`src/rtl/uart_rx_cmd_ctrl_pkg.sv`:
```
// Shared definitions for the UART command-frame controller: opcodes, FSM states
// and the fixed register-file slots that hold ALU operands.
package uart_rx_cmd_ctrl_pkg;

    localparam logic [7:0] CMD_RF_WR   = 8'hAA;
    localparam logic [7:0] CMD_RF_RD   = 8'hBB;
    localparam logic [7:0] CMD_ALU_OP  = 8'hCC;
    localparam logic [7:0] CMD_ALU_NOP = 8'hDD;

    localparam int OPA_ADDR = 0;
    localparam int OPB_ADDR = 1;

    typedef enum logic [3:0] {
        IDLE     = 4'd0,
        WR_ADDR  = 4'd1,
        WR_DATA  = 4'd2,
        RD_ADDR  = 4'd3,
        RD_WAIT  = 4'd4,
        OP_A     = 4'd5,
        OP_B     = 4'd6,
        FUN      = 4'd7,
        ALU_WAIT = 4'd8,
        TX_RD    = 4'd9,
        TX_LO    = 4'd10,
        TX_HI    = 4'd11
    } state_t;

endpackage

```
`src/rtl/uart_rx_cmd_ctrl.sv`:
```
// Decodes command frames from the UART receiver into register-file and ALU
// strobes, and returns read data / ALU results to the transmitter one byte at a time.
module uart_rx_cmd_ctrl
    import uart_rx_cmd_ctrl_pkg::*;
#(
    parameter int DATA_WIDTH = 8,
    parameter int ADDR_WIDTH = 4,
    parameter int FUN_WIDTH  = 4
) (
    input  logic                    CLK,
    input  logic                    RST,
    input  logic [DATA_WIDTH-1:0]   RX_P_DATA,
    input  logic                    RX_D_VLD,
    output logic                    RF_WR_EN,
    output logic                    RF_RD_EN,
    output logic [ADDR_WIDTH-1:0]   RF_ADDR,
    output logic [DATA_WIDTH-1:0]   RF_WR_DATA,
    input  logic [DATA_WIDTH-1:0]   RF_RD_DATA,
    input  logic                    RF_RD_VLD,
    output logic                    ALU_EN,
    output logic [FUN_WIDTH-1:0]    ALU_FUN,
    input  logic [2*DATA_WIDTH-1:0] ALU_OUT,
    input  logic                    ALU_OUT_VLD,
    output logic                    CLK_GATE_EN,
    output logic [DATA_WIDTH-1:0]   TX_DATA,
    output logic                    TX_VALID,
    input  logic                    TX_READY,
    output logic                    FRAME_DROP
);

    state_t                  state;
    logic [DATA_WIDTH-1:0]   res_hi;
    logic                    busy;
    logic                    tx_accept;

    // Bytes arriving while waiting on the RF/ALU or draining a response are discarded.
    always_comb begin
        busy = state inside {RD_WAIT, ALU_WAIT, TX_RD, TX_LO, TX_HI};
    end

    assign tx_accept = TX_VALID && TX_READY;

    always_ff @(posedge CLK) begin
        if (RST) begin
            state       <= IDLE;
            RF_WR_EN    <= 1'b0;
            RF_RD_EN    <= 1'b0;
            RF_ADDR     <= '0;
            RF_WR_DATA  <= '0;
            ALU_EN      <= 1'b0;
            ALU_FUN     <= '0;
            CLK_GATE_EN <= 1'b0;
            TX_DATA     <= '0;
            TX_VALID    <= 1'b0;
            FRAME_DROP  <= 1'b0;
            res_hi      <= '0;
        end else begin
            // NOTE: strobes default low here so each branch only raises them for one cycle.
            RF_WR_EN   <= 1'b0;
            RF_RD_EN   <= 1'b0;
            ALU_EN     <= 1'b0;
            FRAME_DROP <= RX_D_VLD && busy;

            case (state)
                IDLE: begin
                    if (RX_D_VLD) begin
                        case (RX_P_DATA)
                            CMD_RF_WR:  state <= WR_ADDR;
                            CMD_RF_RD:  state <= RD_ADDR;
                            CMD_ALU_OP: state <= OP_A;
                            CMD_ALU_NOP: begin
                                state       <= FUN;
                                CLK_GATE_EN <= 1'b1;
                            end
                            default:    state <= IDLE;
                        endcase
                    end
                end
                WR_ADDR: begin
                    if (RX_D_VLD) begin
                        RF_ADDR <= RX_P_DATA[ADDR_WIDTH-1:0];
                        state   <= WR_DATA;
                    end
                end
                WR_DATA: begin
                    if (RX_D_VLD) begin
                        RF_WR_EN   <= 1'b1;
                        RF_WR_DATA <= RX_P_DATA;
                        state      <= IDLE;
                    end
                end
                RD_ADDR: begin
                    if (RX_D_VLD) begin
                        RF_RD_EN <= 1'b1;
                        RF_ADDR  <= RX_P_DATA[ADDR_WIDTH-1:0];
                        state    <= RD_WAIT;
                    end
                end
                RD_WAIT: begin
                    if (RF_RD_VLD) begin
                        TX_DATA  <= RF_RD_DATA;
                        TX_VALID <= 1'b1;
                        state    <= TX_RD;
                    end
                end
                OP_A: begin
                    if (RX_D_VLD) begin
                        RF_WR_EN   <= 1'b1;
                        RF_ADDR    <= ADDR_WIDTH'(OPA_ADDR);
                        RF_WR_DATA <= RX_P_DATA;
                        state      <= OP_B;
                    end
                end
                OP_B: begin
                    if (RX_D_VLD) begin
                        RF_WR_EN    <= 1'b1;
                        RF_ADDR     <= ADDR_WIDTH'(OPB_ADDR);
                        RF_WR_DATA  <= RX_P_DATA;
                        CLK_GATE_EN <= 1'b1;
                        state       <= FUN;
                    end
                end
                FUN: begin
                    if (RX_D_VLD) begin
                        ALU_EN  <= 1'b1;
                        ALU_FUN <= RX_P_DATA[FUN_WIDTH-1:0];
                        state   <= ALU_WAIT;
                    end
                end
                ALU_WAIT: begin
                    if (ALU_OUT_VLD) begin
                        TX_DATA     <= ALU_OUT[DATA_WIDTH-1:0];
                        res_hi      <= ALU_OUT[2*DATA_WIDTH-1:DATA_WIDTH];
                        TX_VALID    <= 1'b1;
                        CLK_GATE_EN <= 1'b0;
                        state       <= TX_LO;
                    end
                end
                TX_LO: begin
                    // TX_VALID stays high across the low/high byte boundary.
                    if (tx_accept) begin
                        TX_DATA <= res_hi;
                        state   <= TX_HI;
                    end
                end
                TX_RD, TX_HI: begin
                    if (tx_accept) begin
                        TX_VALID <= 1'b0;
                        state    <= IDLE;
                    end
                end
                default: state <= IDLE;
            endcase
        end
    end

endmodule

```
`config.mk`:
```
export PLATFORM = asap7
export DESIGN_NAME = uart_rx_cmd_ctrl
export DESIGN_NICKNAME = d
export VERILOG_FILES = /design/src/rtl/uart_rx_cmd_ctrl_pkg.sv /design/src/rtl/uart_rx_cmd_ctrl.sv
export SDC_FILE = /design/constraint.sdc
export NUM_CORES = 1
export LEC_CHECK = 0
export BUFFER_PORTS_ARGS = -buffer_cell BUFx2_ASAP7_75t_R
export CAP_MARGIN = 0
export CORE_AREA = 2 2 12.1 12.3
export CORNER = TC
export DETAILED_ROUTE_END_ITERATION = 8
export DIE_AREA = 0 0 14.1 14.3
export PLACE_DENSITY_LB_ADDON = 0.3
export SYNTH_ARGS = -nofsm -noshare
export SYNTH_HDL_FRONTEND = slang
export SYNTH_SLANG_ARGS = --single-unit
```
`constraint.sdc`:
```
# times in ps, capacitances in fF
create_clock -name CLK -period 230 [get_ports CLK]
set_input_delay 0 -clock CLK [delete_from_list [all_inputs] [get_ports CLK]]
set_output_delay 0 -clock CLK [all_outputs]
set_load 0.5 [all_outputs]
```
==> flow_summary.yaml, run 1 <==
status:
  violations: "setup timing"
  status: "finished, violations left"
finish:
  layout_common_cells: "114 x BUFx2, 41 x DFFHQNx1, 39 x AO21x1"
  design_area_sq_um: 45.9
  seqCellArea_sq_um: 12.3
  area_growth_pct: 40.5
  final_common_cell: "BUFx2"
  drive_above_1_share: 0.561
  final_util: 0.458
  diodes: 0
  multi_input_area_sq_um: 18.0
  nNetsFinal: 438
  fill_cells: 532
place:
  placed_cell_area_sq_um: 40.5
  gp_congestion: 0.552
  portBuffers: 67
  dp_hpwl_um: 632
detailed_routing:
  via_per_inst: 6.15
  wl_um: 860
  vias: 2920
  drc: 0
  drtAntennaViolNets: 0
  first_pass_iters: 4
  wl_per_cell_um: 1.81
  drt_iter0_drc: 60
cts:
  clk_pin_slew_ps: 43
  htreeDepth: 2
  cts_tree: "built"
  cts_made_buffers: 5
  clock_latency_ps: 57
  root_buffer: "BUFx2"
  cts_num_sinks: 42
  clk_path_buf_depth: 2
min_path:
  holdPathStages: 4
  min_path_type: "input port to flip-flop"
setup_path:
  slowest_delay_ps: 84
  r2r_cells: 6
  crit_slowest_cell: "DFFHQNx2"
  critPathArrivalTime_ps: 309
  endpoint_kind: "flip-flop"
  crit_chain: "INVx4, OR3x1, AO21x2, BUFx6f, AO21x1, OA211x2"
  critical_path.max_fanout: 8
  setup.worst_path.start_class: "flip-flop"
  worstSetupPathType: "flip-flop to flip-flop"
  required_ps: 291
sta:
  maxSlewHeadroom: 0.803
  hold_violations: 0
  min_period_over_period: 1.08
  rsz0062_at_grt: "true"
  drv_slew: 0
  finalWorstSetupSlack_ps: -18.1
  fmax_mhz: 4030
  fin_crit_ps: 248
  worstMarginPinSlew_ps: 62.9
  fin_skew_ps: 5.89
  whs_ps: 3.19
  finalSetupViolCount: 32
synth:
  syn_area_sq_um: 32.7
  ys_seq_area_frac: 0.375
  synth_cells: 270
  yosys_warnings: 1
  ys_ff_latch: 42
  synth_fp_nets: 308
  ys_types: 31
  syn_area_per_cell_sq_um: 0.121
floorplan:
  die_w_um: 14.1
  fp-row-count: 37
  io_pins: 68
  die-area_sq_um: 202
  core_area_sq_um: 100
  start_util: 0.326
  fp.dieH_um: 14.3
grt:
  track_usage: 0.0511
  grt_max_degree: 22
  first_global_vias: 2759
  grt_pass1_wl_um: 1350
  grt-ovfl-total: 0
pwr:
  p_per_area_mw_per_mm2: 22800
  ir_drop_uv: 6690
  p_leak_nw: 44.1
flow_run:
  maxCapViolCount: 0
-- power by group --
group          switching (W)  total (W)  internal [W]  leakage (nW)
Clock              0.0000755   0.000136     0.0000603          1.03
Combinational       0.000263   0.000576      0.000313          33.7
Sequential         0.0000317   0.000335      0.000304          9.37
Total               0.000370    0.00105      0.000677          44.1
-- registers in the layout (all words and copies together) (netlist names) --
name / flops
RF_ADDR: 4
ALU_FUN: 4
FRAME_DROP: 1
RF_RD_EN: 1
res_hi: 8
CLK_GATE_EN: 1
RF_WR_DATA: 8
RF_WR_EN: 1
ALU_EN: 1
TX_DATA: 8
TX_VALID: 1
state: 4
-- cells by family after synthesis --
family / share of synthesized area
and+or+nand+nor: 0.228
AOI/OAI and AO/OA: 0.275
buffers and inverters: 0.112
xor gates and xnor gates: 0.00981
DFF: 0.375
-- layout make-up --
cell class / instances / share of cell area
Inverter: 41 / 0.0425
Tap cell: 74 / 0.0470
Multi-Input combinational cell: 173 / 0.391
Timing Repair Buffer: 137 / 0.234
Sequential cell: 42 / 0.267
Clock inverter: 1 / 0.00159
Clock buffer: 7 / 0.0168
-- cells in the mapped netlist --
| master | n | share of area |
|---|---|---|
| INVx1 | 37 | 0.050 |
| INVx4 | 2 | 0.0054 |
| BUFx6f | 5 | 0.022 |
| AND3x1 | 5 | 0.013 |
| NAND2x1 | 22 | 0.059 |
| OR3x1 | 9 | 0.024 |
| OA211x2 | 34 | 0.12 |
| AOI22x1 | 1 | 0.0045 |
| OR2x2 | 1 | 0.0027 |
| OA21x2 | 4 | 0.012 |
| AO32x1 | 2 | 0.0071 |
| INVx2 | 1 | 0.0018 |
| XNOR2x2 | 1 | 0.0049 |
| NOR2x1 | 13 | 0.035 |
| AO221x1 | 2 | 0.0089 |
| BUFx3 | 4 | 0.011 |
| AND5x1 | 2 | 0.0071 |
| DFFHQNx1 | 42 | 0.37 |
| XOR2x2 | 1 | 0.0049 |
| NAND2x2 | 1 | 0.0045 |
| AOI211x1 | 1 | 0.0054 |
| AOI21x1 | 2 | 0.0071 |
| NAND3x1 | 2 | 0.0098 |
| OAI21x1 | 1 | 0.0036 |
| BUFx2 | 9 | 0.020 |
| INVx3 | 1 | 0.0022 |
| AO21x2 | 1 | 0.0031 |
| AND4x1 | 7 | 0.022 |
| OR4x1 | 1 | 0.0031 |
| AND2x2 | 18 | 0.048 |
| AO21x1 | 38 | 0.10 |
-- worst max-delay path: cells and delay by family, from the launching register on --
family	cells	cell delay [ps]
AOI/OAI and AO/OA	3	94
DFF	1	84
and+or+nand+nor	1	33
buffers and inverters	2	39
-- per-stage QoR --
step           power, W  worst slack [ps]  std cells  TNS, ps
2_1_floorplan  0.000763             -15.9        270     -192
3_3_place_gp   0.000867             -16.4        416     -283
3_5_place_dp   0.000868             -20.8        416     -352
4_1_cts         0.00103             -12.2        466     -217
5_1_grt         0.00109             -22.0        475     -496
6_report        0.00105             -18.1        475     -289
-- repair_timing --
action / 4_1_cts / 5_1_grt
pin swaps: 9 / 14
setup buffers: 3 / 2
cloned: 2 / 2
hold endpoints to repair: 29 / 5
endpoints found under the setup margin: 37 / 37
gates resized for setup: 7 / 7
hold buffers: 37 / 5
-- worst paths after layout --
| path | startpoint | to | slack (ps) |
|---|---|---|---|
| max | state[2]$_SDFFE_PP0P_ | TX_DATA[2]$_SDFFE_PP0P_ | -18 |
| min reg2reg | RF_ADDR[0]$_SDFFE_PP0P_ | RF_ADDR[0]$_SDFFE_PP0P_ | 75 |
| min | RX_P_DATA[7] | RF_WR_DATA[7]$_SDFFE_PP0P_ | 3 |
| max reg2reg | state[2]$_SDFFE_PP0P_ | TX_DATA[2]$_SDFFE_PP0P_ | -18 |
-- layer usage --
| metal | routed length [um] | share of wire | vias to the layer above | track usage |
|---|---|---|---|---|
| M7 | 0 | 0 | - | 0 |
| M6 | 0 | 0 | 0 | 0 |
| M5 | 67 | 0.078 | 0 | 0.0293 |
| M4 | 75 | 0.087 | 60 | 0.0198 |
| M3 | 408 | 0.47 | 176 | 0.0968 |
| M2 | 309 | 0.36 | 1500 | 0.105 |
| M1 | - | - | 1184 | - |
(Power assumes the default switching activity.)
==> inputs of run 2 (changes only) <==
--- a/config.mk
+++ b/config.mk
@@ -9,9 +9,11 @@
 export CAP_MARGIN = 0
 export CORE_AREA = 2 2 12.1 12.3
 export CORNER = TC
+export CTS_CLUSTER_DIAMETER = 50
 export DETAILED_ROUTE_END_ITERATION = 8
 export DIE_AREA = 0 0 14.1 14.3
 export PLACE_DENSITY_LB_ADDON = 0.3
+export SKIP_LAST_GASP = 1
 export SYNTH_ARGS = -nofsm -noshare
 export SYNTH_HDL_FRONTEND = slang
 export SYNTH_SLANG_ARGS = --single-unit
==> run 2 against run 1 <==
  * The flow still finishes with violations (setup timing)
  * Total power about the same
  * Final area unchanged
  * Utilization unchanged
  * Clock power about the same
  * Register-to-register slack about the same
  * Routed wire length down 0.23%
  * Maximum frequency down 0.11%
  * Sequential power about the same
  * Global-route usage unchanged
  * Critical path depth unchanged
  * Critical endpoint unchanged
  * Largest cell class unchanged
  * Highest routed layer unchanged
==> flow_summary.yaml, run 2 (synthesis gave the netlist of run 1 again) <==
status:
  status: "finished, violations left"
  violations: "setup timing"
finish:
  final_util: 0.458
  fill_cells: 532
  drive_above_1_share: 0.561
  layout_common_cells: "114 x BUFx2, 41 x DFFHQNx1, 39 x AO21x1"
  diodes: 0
  top_regs: "RF_WR_DATA x8, TX_DATA x8, res_hi x8"
  area_growth_pct: 40.5
  nNetsFinal: 438
  final_common_cell: "BUFx2"
cts:
  htreeDepth: 2
  clock_latency_ps: 56
  cts_num_sinks: 42
  clk_pin_slew_ps: 43
  clk_path_buf_depth: 2
  cts_made_buffers: 5
  root_buffer: "BUFx2"
  cts_tree: "built"
detailed_routing:
  drt_iter0_drc: 53
  vias: 2915
  drtAntennaViolNets: 0
  drc: 0
  wl_um: 858
  first_pass_iters: 4
  wl_per_cell_um: 1.81
  via_per_inst: 6.14
sta:
  maxSlewHeadroom: 0.804
  min_period_over_period: 1.08
  rsz0062_at_grt: "true"
  hold_violations: 0
  finalWorstSetupSlack_ps: -18.4
  finalSetupViolCount: 32
  finalSetupTns_ps: -276
  fin_crit_ps: 248
  drv_slew: 0
  fin_skew_ps: 5.59
  worstMarginPinSlew_ps: 62.7
  fmax_mhz: 4030
floorplan:
  core_area_sq_um: 100
  start_util: 0.326
  die_w_um: 14.1
  die-area_sq_um: 202
  fp-row-count: 37
  io_pins: 68
  fp.dieH_um: 14.3
setup_path:
  worstSetupPathType: "flip-flop to flip-flop"
  endpoint_kind: "flip-flop"
  crit_path_start: "state[2]$_SDFFE_PP0P_"
  worstReg2RegEnd: "TX_DATA[2]$_SDFFE_PP0P_"
  critPathArrivalTime_ps: 308
  required_ps: 290
  r2r_start: "state[2]$_SDFFE_PP0P_"
  critical_path.max_fanout: 8
  setup.worst_path.start_class: "flip-flop"
  rrSetupSlack_ps: -18
  r2r_cells: 6
  crit_end: "TX_DATA[2]$_SDFFE_PP0P_"
pwr:
  p_leak_nw: 44.1
  p_per_area_mw_per_mm2: 22800
  ir_drop_uv: 6670
  p_total_w: 0.00105
place:
  gp_congestion: 0.552
  dp_hpwl_um: 632
  portBuffers: 67
min_path:
  min_path_type: "input port to flip-flop"
flow_run:
  maxCapViolCount: 0
grt:
  grt-ovfl-total: 0
  track_usage: 0.0511
  first_global_vias: 2759
  grt_pass1_wl_um: 1350
  grt_max_degree: 22
## run 2: layer usage
metal  track usage  up-vias  wire length, um
M1               -     1184                -
M2           0.105     1494              309
M3          0.0968      179              407
M4          0.0198       58               75
M5          0.0293        0               67
M6               0        0                0
M7               0        -                0
## run 2: what timing repair did
item / CTS / global route
cloned: 2 / 2
setup endpoints to repair: 37 / 37
setup buffers: 3 / 2
resized for setup: 7 / 7
hold buffers: 37 / 5
pin swaps: 9 / 14
endpoints found under the hold margin: 29 / 5
## run 2: worst min path at each step
stage / startpoint / endpoint / slack [ps] / cells after the start
finish: RX_P_DATA[7] / RF_WR_DATA[7]$_SDFFE_PP0P_ / 3 / 4
global route: RF_RD_DATA[3] / TX_DATA[3]$_SDFFE_PP0P_ / 0.1 / 4
CTS: RST / state[2]$_SDFFE_PP0P_ / 0.4 / 5
detailed placement: RST / state[2]$_SDFFE_PP0P_ / 16 / 2
global placement: RST / state[2]$_SDFFE_PP0P_ / 18 / 2
floorplan: RST / state[2]$_SDFFE_PP0P_ / -7 / 1
## run 2: per-stage QoR
step | hold WS, ps | instances | cell area [sq um] | setup slack (ps)
final | 3.19 | 475 | 45.9 | -18.4
after global routing | 0.127 | 475 | 45.9 | -22.0
after CTS | 0.371 | 466 | 44.9 | -12.2
after detailed placement | 16.0 | 416 | 40.5 | -20.8
after global placement | 17.9 | 416 | 40.5 | -16.4
after floorplan | -7.30 | 270 | 33.5 | -15.9
## run 2: cell type report
type	count	area, sq um	share of cell area
Clock buffer	7	0.773	0.0168
Timing Repair Buffer	137	10.7	0.234
Inverter	41	1.95	0.0425
Multi-Input combinational cell	173	18.0	0.391
Tap cell	74	2.16	0.0470
Clock inverter	1	0.0729	0.00159
Sequential cell	42	12.3	0.267
## run 2: worst max-delay path, cell delays in order (launching register included)
cell	delay (ps)
DFFHQNx2	84
INVx4	14
OR3x1	33
AO21x2	40
BUFx6f	25
AO21x1	19
OA211x2	35
## run 2: power breakdown
group / leakage (nW) / switching (W) / total, W / internal, W
clock network: 1.03 / 0.0000752 / 0.000136 / 0.0000603
logic: 33.7 / 0.000263 / 0.000576 / 0.000313
registers: 9.37 / 0.0000317 / 0.000335 / 0.000304
==> inputs of run 3 (changes only) <==
==> constraint.sdc (replaced) <==
# times in ps, capacitances in fF
create_clock -name CLK -period 315 [get_ports CLK]
set_input_delay 0 -clock CLK [delete_from_list [all_inputs] [get_ports CLK]]
set_output_delay 0 -clock CLK [all_outputs]
set_load 0.5 [all_outputs]
==> run 3 against run 2 <==
  * The flow now finishes without violations
  * Register-to-register slack better by 60 ps
  * Utilization decreased by 3.9 points
  * Flip-flop and latch count stayed put
  * Critical endpoint is now state[2]$_SDFFE_PP0P_
==> flow_summary.yaml, run 3 (synthesis gave the netlist of run 1 again) <==
status:
  status: "completed"
pwr:
  p_leak_nw: 37.8
  ir_drop_uv: 3870
  p_per_area_mw_per_mm2: 15900
grt:
  grt-ovfl-total: 0
  grt_max_degree: 24
  grt_pass1_wl_um: 1250
  track_usage: 0.0469
  first_global_vias: 2525
setup_path:
  rrSetupSlack_ps: 41
  critical_path.max_fanout: 10
  required_ps: 372
  path_delay_family: "flip-flops"
  crit_chain: "BUFx3, XOR2x2, OA211x2, AOI21x1, AND4x1, AOI211x1, BUFx2"
  endpoint_kind: "flip-flop"
  crit_slowest_cell: "DFFHQNx1"
  setup.worst_path.start_class: "flip-flop"
  slowest_delay_ps: 85
  r2r_start: "state[2]$_SDFFE_PP0P_"
  worstSetupPathType: "flip-flop to flip-flop"
  critPathArrivalTime_ps: 331
  crit_path_start: "state[2]$_SDFFE_PP0P_"
  worst-path-buf-inv: 2
floorplan:
  fp-row-count: 37
  fp.dieH_um: 14.3
  core_area_sq_um: 100
  start_util: 0.326
  io_pins: 68
  die-area_sq_um: 202
  die_w_um: 14.1
place:
  portBuffers: 67
  gp_congestion: 0.543
  place_worst_setup_slack_ps: 48.8
  dp_hpwl_um: 610
finish:
  layout_common_cells: "109 x BUFx2, 42 x DFFHQNx1, 38 x AO21x1"
  drive_above_1_share: 0.497
  diodes: 0
  area_growth_pct: 28.5
  final_common_cell: "BUFx2"
  final_util: 0.419
  nNetsFinal: 409
  top_regs: "RF_WR_DATA x8, TX_DATA x8, res_hi x8"
sta:
  hold_violations: 0
  finalSetupTns_ps: 0
  min_period_over_period: 0.868
  drv_slew: 0
  fmax_mhz: 3660
  finalWorstSetupSlack_ps: 41.4
  fin_crit_ps: 274
  rsz0062_at_grt: "false"
  fin_skew_ps: 5.30
  worstMarginPinSlew_ps: 134
  whs_ps: 4.08
  maxSlewHeadroom: 0.581
  finalSetupViolCount: 0
min_path:
  min_path_type: "input port to flip-flop"
  worstHoldStart: "ALU_OUT[13]"
detailed_routing:
  via_per_inst: 6.02
  drt_iter0_drc: 64
  wl_per_cell_um: 1.77
  vias: 2687
  drtAntennaViolNets: 0
  drc: 0
  wl_um: 789
  first_pass_iters: 2
cts:
  cts_num_sinks: 42
  holdBufCountCts: 37
  clock_latency_ps: 55
  clk_pin_slew_ps: 40
  root_buffer: "BUFx2"
  htreeDepth: 2
  cts_tree: "built"
  cts_made_buffers: 5
  postCtsSetupRepairBufs: 0
  clk_path_buf_depth: 2
  post_cts_resized: 0
flow_run:
  maxCapViolCount: 0
-- run 3: layer usage --
layer / global-route usage / wire length (um) / up-vias / share of wire
M6: 0 / 0 / 0 / 0
M1: - / - / 1120 / -
M4: 0.0154 / 56 / 59 / 0.071
M3: 0.0879 / 367 / 153 / 0.47
M2: 0.0982 / 294 / 1353 / 0.37
M7: 0 / 0 / - / 0
M5: 0.0285 / 70 / 2 / 0.089
-- run 3: through the flow --
step | total power, W | instance area [sq um] | std cells
after floorplan | 0.000539 | 32.7 | 270
after global placement | 0.000586 | 38.7 | 401
after detailed placement | 0.000588 | 38.7 | 401
after CTS | 0.000670 | 42.0 | 446
after global routing | 0.000695 | 42.0 | 446
final | 0.000668 | 42.0 | 446
-- run 3: path summary, 6_finish.rpt --
kind / endpoint / cells past startpoint
setup / recovery: state[2]$_SDFFE_PP0P_ / 7
hold / removal: res_hi[5]$_SDFFE_PP0P_ / 4
setup reg to reg: state[2]$_SDFFE_PP0P_ / 7
hold reg to reg: RF_ADDR[0]$_SDFFE_PP0P_ / 2
-- run 3: layout make-up --
| type | instances | area (sq um) |
|---|---|---|
| inverter | 41 | 1.92 |
| multi-input combinational | 169 | 16.8 |
| timing repair buffer | 112 | 8.28 |
| fill | 532 | 58.3 |
| clock inverter | 2 | 0.146 |
| sequential | 42 | 12.2 |
| clock buffer | 6 | 0.481 |
| tap | 74 | 2.16 |
-- run 3: tightest hold or removal path: cells and delay by family --
family,cells,cell delay [ps]
buffers and inverters,3,48
AOI/OAI and AO/OA,1,30
-- run 3: report_power, final --
| group | switching [W] | leakage (nW) | internal [W] |
|---|---|---|---|
| combinational | 0.000165 | 27.9 | 0.000177 |
| clock | 0.0000526 | 0.631 | 0.0000246 |
| sequential | 0.0000276 | 9.31 | 0.000221 |
| total | 0.000245 | 37.8 | 0.000423 |
